==> config.mk <==
export PLATFORM = asap7
export DESIGN_NAME = instr_mem_fetch
export DESIGN_NICKNAME = d
export VERILOG_FILES = /design/src/rtl/instr_mem_fetch.sv
export SDC_FILE = /design/constraint.sdc
export NUM_CORES = 2
export LEC_CHECK = 0
export BUFFER_PORTS_ARGS = -buffer_cell BUFx2_ASAP7_75t_R
export CORE_UTILIZATION = 40
export CORNER = BC
export DETAILED_ROUTE_END_ITERATION = 8
export GPL_ROUTABILITY_DRIVEN = 0
export SLEW_MARGIN = 20
export SYNTH_ARGS = -nofsm -noshare
export SYNTH_HDL_FRONTEND = slang
export SYNTH_SLANG_ARGS = --single-unit
==> constraint.sdc <==
# times in ps, capacitances in fF
create_clock -name clock -period 490 [get_ports clock]
set_input_delay 122.5 -clock clock [delete_from_list [all_inputs] [get_ports clock]]
set_output_delay 122.5 -clock clock [all_outputs]
set_load 1 [all_outputs]
==> src/rtl/instr_mem_fetch.sv <==
// instr_mem_fetch
//   Instruction memory for the IF stage. After reset the block sits in BOOT
//   and takes program words from a loader. A load_done pulse moves it to RUN,
//   where it serves one fetch per cycle with one-cycle latency.
//
//   state | meaning
//   ------+--------------------------------------------------------------
//   BOOT  | loader writes accepted, fetch_ready=0
//   RUN   | loads ignored, fetches served; left only through reset
//
// Ports
//   clock, reset_n                  clock, async active-low reset
//   load_en/addr/data, load_done    boot loader write port, BOOT->RUN pulse
//   words_loaded, load_err          accepted-load count (saturating), reject flag
//   fetch_req/addr, fetch_ready     fetch request handshake
//   fetch_valid/data/err            registered fetch result
//   stall, flush                    downstream hold / discard of current result
//   running                         1 in RUN
module instr_mem_fetch #(
  parameter int                    DATA_WIDTH = 32,
  parameter int                    ADDR_WIDTH = 32,
  parameter int                    DEPTH      = 64,
  parameter bit                    BYTE_ADDR  = 1'b1,
  parameter logic [DATA_WIDTH-1:0] NOP_WORD   = '0
) (
  input  logic                     clock,
  input  logic                     reset_n,
  input  logic                     load_en,
  input  logic [ADDR_WIDTH-1:0]    load_addr,
  input  logic [DATA_WIDTH-1:0]    load_data,
  input  logic                     load_done,
  output logic [$clog2(DEPTH):0]   words_loaded,
  output logic                     load_err,
  input  logic                     fetch_req,
  input  logic [ADDR_WIDTH-1:0]    fetch_addr,
  output logic                     fetch_ready,
  output logic                     fetch_valid,
  output logic [DATA_WIDTH-1:0]    fetch_data,
  output logic                     fetch_err,
  input  logic                     stall,
  input  logic                     flush,
  output logic                     running
);

  localparam int IDX_W = $clog2(DEPTH);
  localparam int CNT_W = IDX_W + 1;
  localparam int OFF   = (DATA_WIDTH > 8) ? $clog2(DATA_WIDTH / 8) : 0;
  localparam int SHIFT = BYTE_ADDR ? OFF : 0;
  // Low address bits that must be zero for an aligned byte address.
  localparam logic [ADDR_WIDTH-1:0] ALIGN_MASK = ADDR_WIDTH'((1 << SHIFT) - 1);
  localparam logic [CNT_W-1:0]      FULL       = CNT_W'(DEPTH);

  localparam logic [0:0] BOOT = 1'b0;
  localparam logic [0:0] RUN  = 1'b1;

  logic [0:0]            state;
  logic [DATA_WIDTH-1:0] mem [DEPTH];

  logic [ADDR_WIDTH-1:0] f_idx_full;
  logic [ADDR_WIDTH-1:0] l_idx_full;
  logic [IDX_W-1:0]      f_idx;
  logic [IDX_W-1:0]      l_idx;
  logic                  f_bad;
  logic                  l_bad;
  logic                  accept;
  logic                  load_ok;

  // Out of range is any set bit above the word index field.
  assign f_idx_full = fetch_addr >> SHIFT;
  assign l_idx_full = load_addr >> SHIFT;
  assign f_idx      = f_idx_full[IDX_W-1:0];
  assign l_idx      = l_idx_full[IDX_W-1:0];
  assign f_bad      = ((fetch_addr & ALIGN_MASK) != '0) || ((f_idx_full >> IDX_W) != '0);
  assign l_bad      = ((load_addr & ALIGN_MASK) != '0) || ((l_idx_full >> IDX_W) != '0);

  assign running     = (state == RUN);
  assign fetch_ready = running & ~stall;
  assign accept      = fetch_req & fetch_ready;
  assign load_ok     = (state == BOOT) & load_en & ~l_bad;

  always_ff @(posedge clock or negedge reset_n) begin
    if (!reset_n) begin
      state        <= BOOT;
      words_loaded <= '0;
      load_err     <= 1'b0;
    end else begin
      load_err <= 1'b0;
      if (state == BOOT) begin
        if (load_en) begin
          if (l_bad)
            load_err <= 1'b1;
          else if (words_loaded != FULL)
            words_loaded <= words_loaded + 1'b1;
        end
        // A load in the same cycle as load_done is still taken above.
        if (load_done)
          state <= RUN;
      end
    end
  end

  // Memory is deliberately not reset so a program survives a core reset.
  always_ff @(posedge clock) begin
    if (load_ok)
      mem[l_idx] <= load_data;
  end

  always_ff @(posedge clock or negedge reset_n) begin
    if (!reset_n) begin
      fetch_valid <= 1'b0;
      fetch_data  <= NOP_WORD;
      fetch_err   <= 1'b0;
    end else if (accept) begin
      fetch_valid <= 1'b1;
      fetch_data  <= f_bad ? NOP_WORD : mem[f_idx];
      fetch_err   <= f_bad;
    end else if (flush || !stall) begin
      // Flush beats stall; without a new accept the old result is dropped.
      fetch_valid <= 1'b0;
    end
  end

endmodule

==> impl_results.md <==
* Status: complete, no violations
* DRC Markers at 0
* Clock sinks at around 2100
* First-pass GRT wire length at about 52000 µm
* Detail Placement HPWL at 24200 µm
* Largest net degree at the start of global routing at 121
* Worst Path Max Fanout at 35
* Initial Utilization at 0.402
* Worst setup EP type: register
* Routed WL per cell at 3.22 µm
* # Post-CTS Setup Buffers at 0
* IO Count at roughly 150
* CTS Hold Bufs at 0
* Final setup TNS at 0 ps
* Gr usage total at 0.112
* Die area at 0.00377 mm²
* Yosys warnings at 1
* Clock buffer depth at 3
* Chip width at ~60 µm
* Most frequent cells in the layout: NAND2x1, OA21x2, DFFHQNx1, INVx1, OA211x2
* CP startpoint kind: input pin
* Worst-Skew Late Latency at 91 ps
* Die Span Y at around 61 µm
* DR iter-0 viols at 1916
* F_max at around 2600 MHz
* Gates resized, CTS repair at 0
* Final ANT Viol Nets at 0
* Routed vias/inst at approximately 8.5
* Number of global-route vias before repair at just over 80000
* PortBufs at 146
* Cell area after layout at 0.00147 mm²
* Distinct cells, synth at 33
* Htree depth at 3
* Post-Syn Area at around 0.0014 mm²
* CTS tree: done
* Hold WS at around 36 ps
* M3 Use GR at 0.229
* Gate Count Post-Synth at between 10000 and 15000
* # setup viols final at 0
* GRT M2 Usage at 0.274
* Hold Fails Final Rpt at 0
* Nets at 10712
* M4 Track Usage GR at 0.0260
* Final Max Slew Viols at 0
* GRT busiest layer: M2
* Fin crit period at about 380 ps
* Crit Path Class: in -> reg
* Peak supply drop at between 4 and 5 mV
* Leakage at between 1000 and 1500 nW
* MaxCap Viol Count at 0
* Layout cell share with drive strength beyond 1 at 0.372
* CTS Buf Count at 106
* Worst slew margin at 0.197
* PwrDens at between 8000 and 9000 mW/mm²
* Slew @ Worst Pin at 257 ps
* Initial DRT Pass Iterations at 6
* Total wire length at between 30000 and 40000 µm
* Fill count at 16243
* Rows at 219
* HP Class: in -> async
* Req. time, crit path at ~560 ps
* CTS root buffer: BUFx16f
* RSZ-0062 raised after global routing: false
* Power Total at 13.1 mW
* Layout area overhead at 4.52%
* DR vias at 96802
* Antenna diodes at 0
* Seq cells post-synth at between 2000 and 2500
* Period Utilization, post-route at 0.775
* Sequential area share after synthesis at 0.435
* Area of the core at 0.00351 mm²
* Setup Skew at 11.9 ps
* Most common cell after layout, fill and taps aside: NAND2x1
* Placed inst area at 0.00141 mm²
* Mean post-synth cell area at 0.130 µm²
* Remaining Overflow, GRT at 0
* CTS clk-pin slew, worst paths at between 10 and 15 ps
* WP data arrival at approximately 450 ps
[path summary, 6_finish.rpt]
check	startpoint	endpoint	slack [ps]	depth (start not counted)
setup reg to reg	running$_DFF_PN0_	mem[14][28]$_DFFE_PP_	183	6
hold reg to reg	running$_DFF_PN0_	load_err$_DFF_PN0_	44	1
setup / recovery	load_addr[24]	mem[14][28]$_DFFE_PP_	110	10
max in group asynchronous	reset_n	fetch_data[14]$_DFFE_PN0P_	370	2
min in group clock	load_en	load_err$_DFF_PN0_	40	2
hold / removal	reset_n	words_loaded[5]$_DFFE_PN0P_	36	1
[routing by layer]
metal,vias to the layer above,wire length (µm),share of wire
M1,35400,-,-
M4,416,3620,0.099
M5,4,664,0.018
M7,-,0,0
M3,5326,17700,0.48
M2,55656,14600,0.40
M6,0,3,0.000082
[kinds of logic after synthesis]
group                     after synthesis  share of synthesized area
AOI/OAI and AO/OA                    3254                      0.247
DFF                                  2091                      0.435
buffers and inverters                1824                     0.0850
other                                   1                  0.0000310
and+or+nand+nor                      3693                      0.232
xor gates and xnor gates                5                   0.000569
[Yosys cell counts]
| cell | count | area (µm²) |
|---|---|---|
| AND2x2 | 121 | 10.6 |
| AND3x1 | 14 | 1.22 |
| AND4x1 | 11 | 1.12 |
| AND5x1 | 8 | 0.933 |
| AO21x1 | 199 | 17.4 |
| AO221x1 | 28 | 4.08 |
| AO222x2 | 3 | 0.525 |
| AO22x1 | 32 | 4.20 |
| AO32x1 | 15 | 1.75 |
| AO33x2 | 98 | 14.3 |
| AOI21x1 | 7 | 0.816 |
| AOI221x1 | 1 | 0.204 |
| AOI22x1 | 21 | 3.06 |
| BUFx2 | 752 | 54.8 |
| BUFx3 | 223 | 19.5 |
| BUFx6f | 82 | 12.0 |
| DFFASRHQNx1 | 43 | 16.3 |
| DFFHQNx1 | 2048 | 597 |
| INVx1 | 767 | 33.5 |
| NAND2x1 | 3127 | 274 |
| NOR2x1 | 42 | 3.67 |
| NOR3x1 | 1 | 0.160 |
| OA211x2 | 725 | 84.6 |
| OA21x2 | 2075 | 212 |
| OA22x2 | 12 | 1.75 |
| OA33x2 | 1 | 0.146 |
| OAI21x1 | 37 | 4.32 |
| OR2x2 | 30 | 2.62 |
| OR3x1 | 120 | 10.5 |
| OR4x1 | 179 | 18.3 |
| OR5x1 | 40 | 4.67 |
| TIEHIx1 | 1 | 0.0437 |
| XNOR2x2 | 5 | 0.802 |
[area by class of cell]
cell class | count | area [µm²] | share of cell area
Tap cell | 659 | 19.2 | 0.0130
Multi-Input combinational cell | 6952 | 678 | 0.460
Timing Repair Buffer | 648 | 66.5 | 0.0451
Tie cell | 43 | 1.88 | 0.00128
Clock buffer | 164 | 57.6 | 0.0391
Sequential cell | 2091 | 613 | 0.416
Clock inverter | 32 | 3.50 | 0.00237
Inverter | 767 | 33.6 | 0.0228
[critical path, cell delays in order]
cell	delay, ps
BUFx2	11
OR4x1	26
OR5x1	32
OR5x1	32
OR5x2	50
BUFx6f	28
OR3x2	41
BUFx6f	24
NAND2x1	20
OA21x2	18
[through the flow]
step | worst slack [ps] | util | instances
global placement | 33.8 | 0.402 | 11157
finish | 110 | 0.420 | 11356
detailed placement | 34.8 | 0.402 | 11157
floorplan | 101 | - | 10910
global route | 117 | 0.420 | 11356
CTS | 149 | 0.420 | 11353
[registers in the layout (all words and copies together), names as in the netlist]
register and cells:
mem 2048, fetch_data 32, words_loaded 7, fetch_err 1, fetch_valid 1, load_err 1
running 1
[where the power goes]
group	switching [mW]	internal (mW)
clock	2.39	3.55
combinational	0.503	0.303
sequential	0.0000736	6.34
total	2.89	10.2
Note: power is estimated with default switching activity, not from simulation.
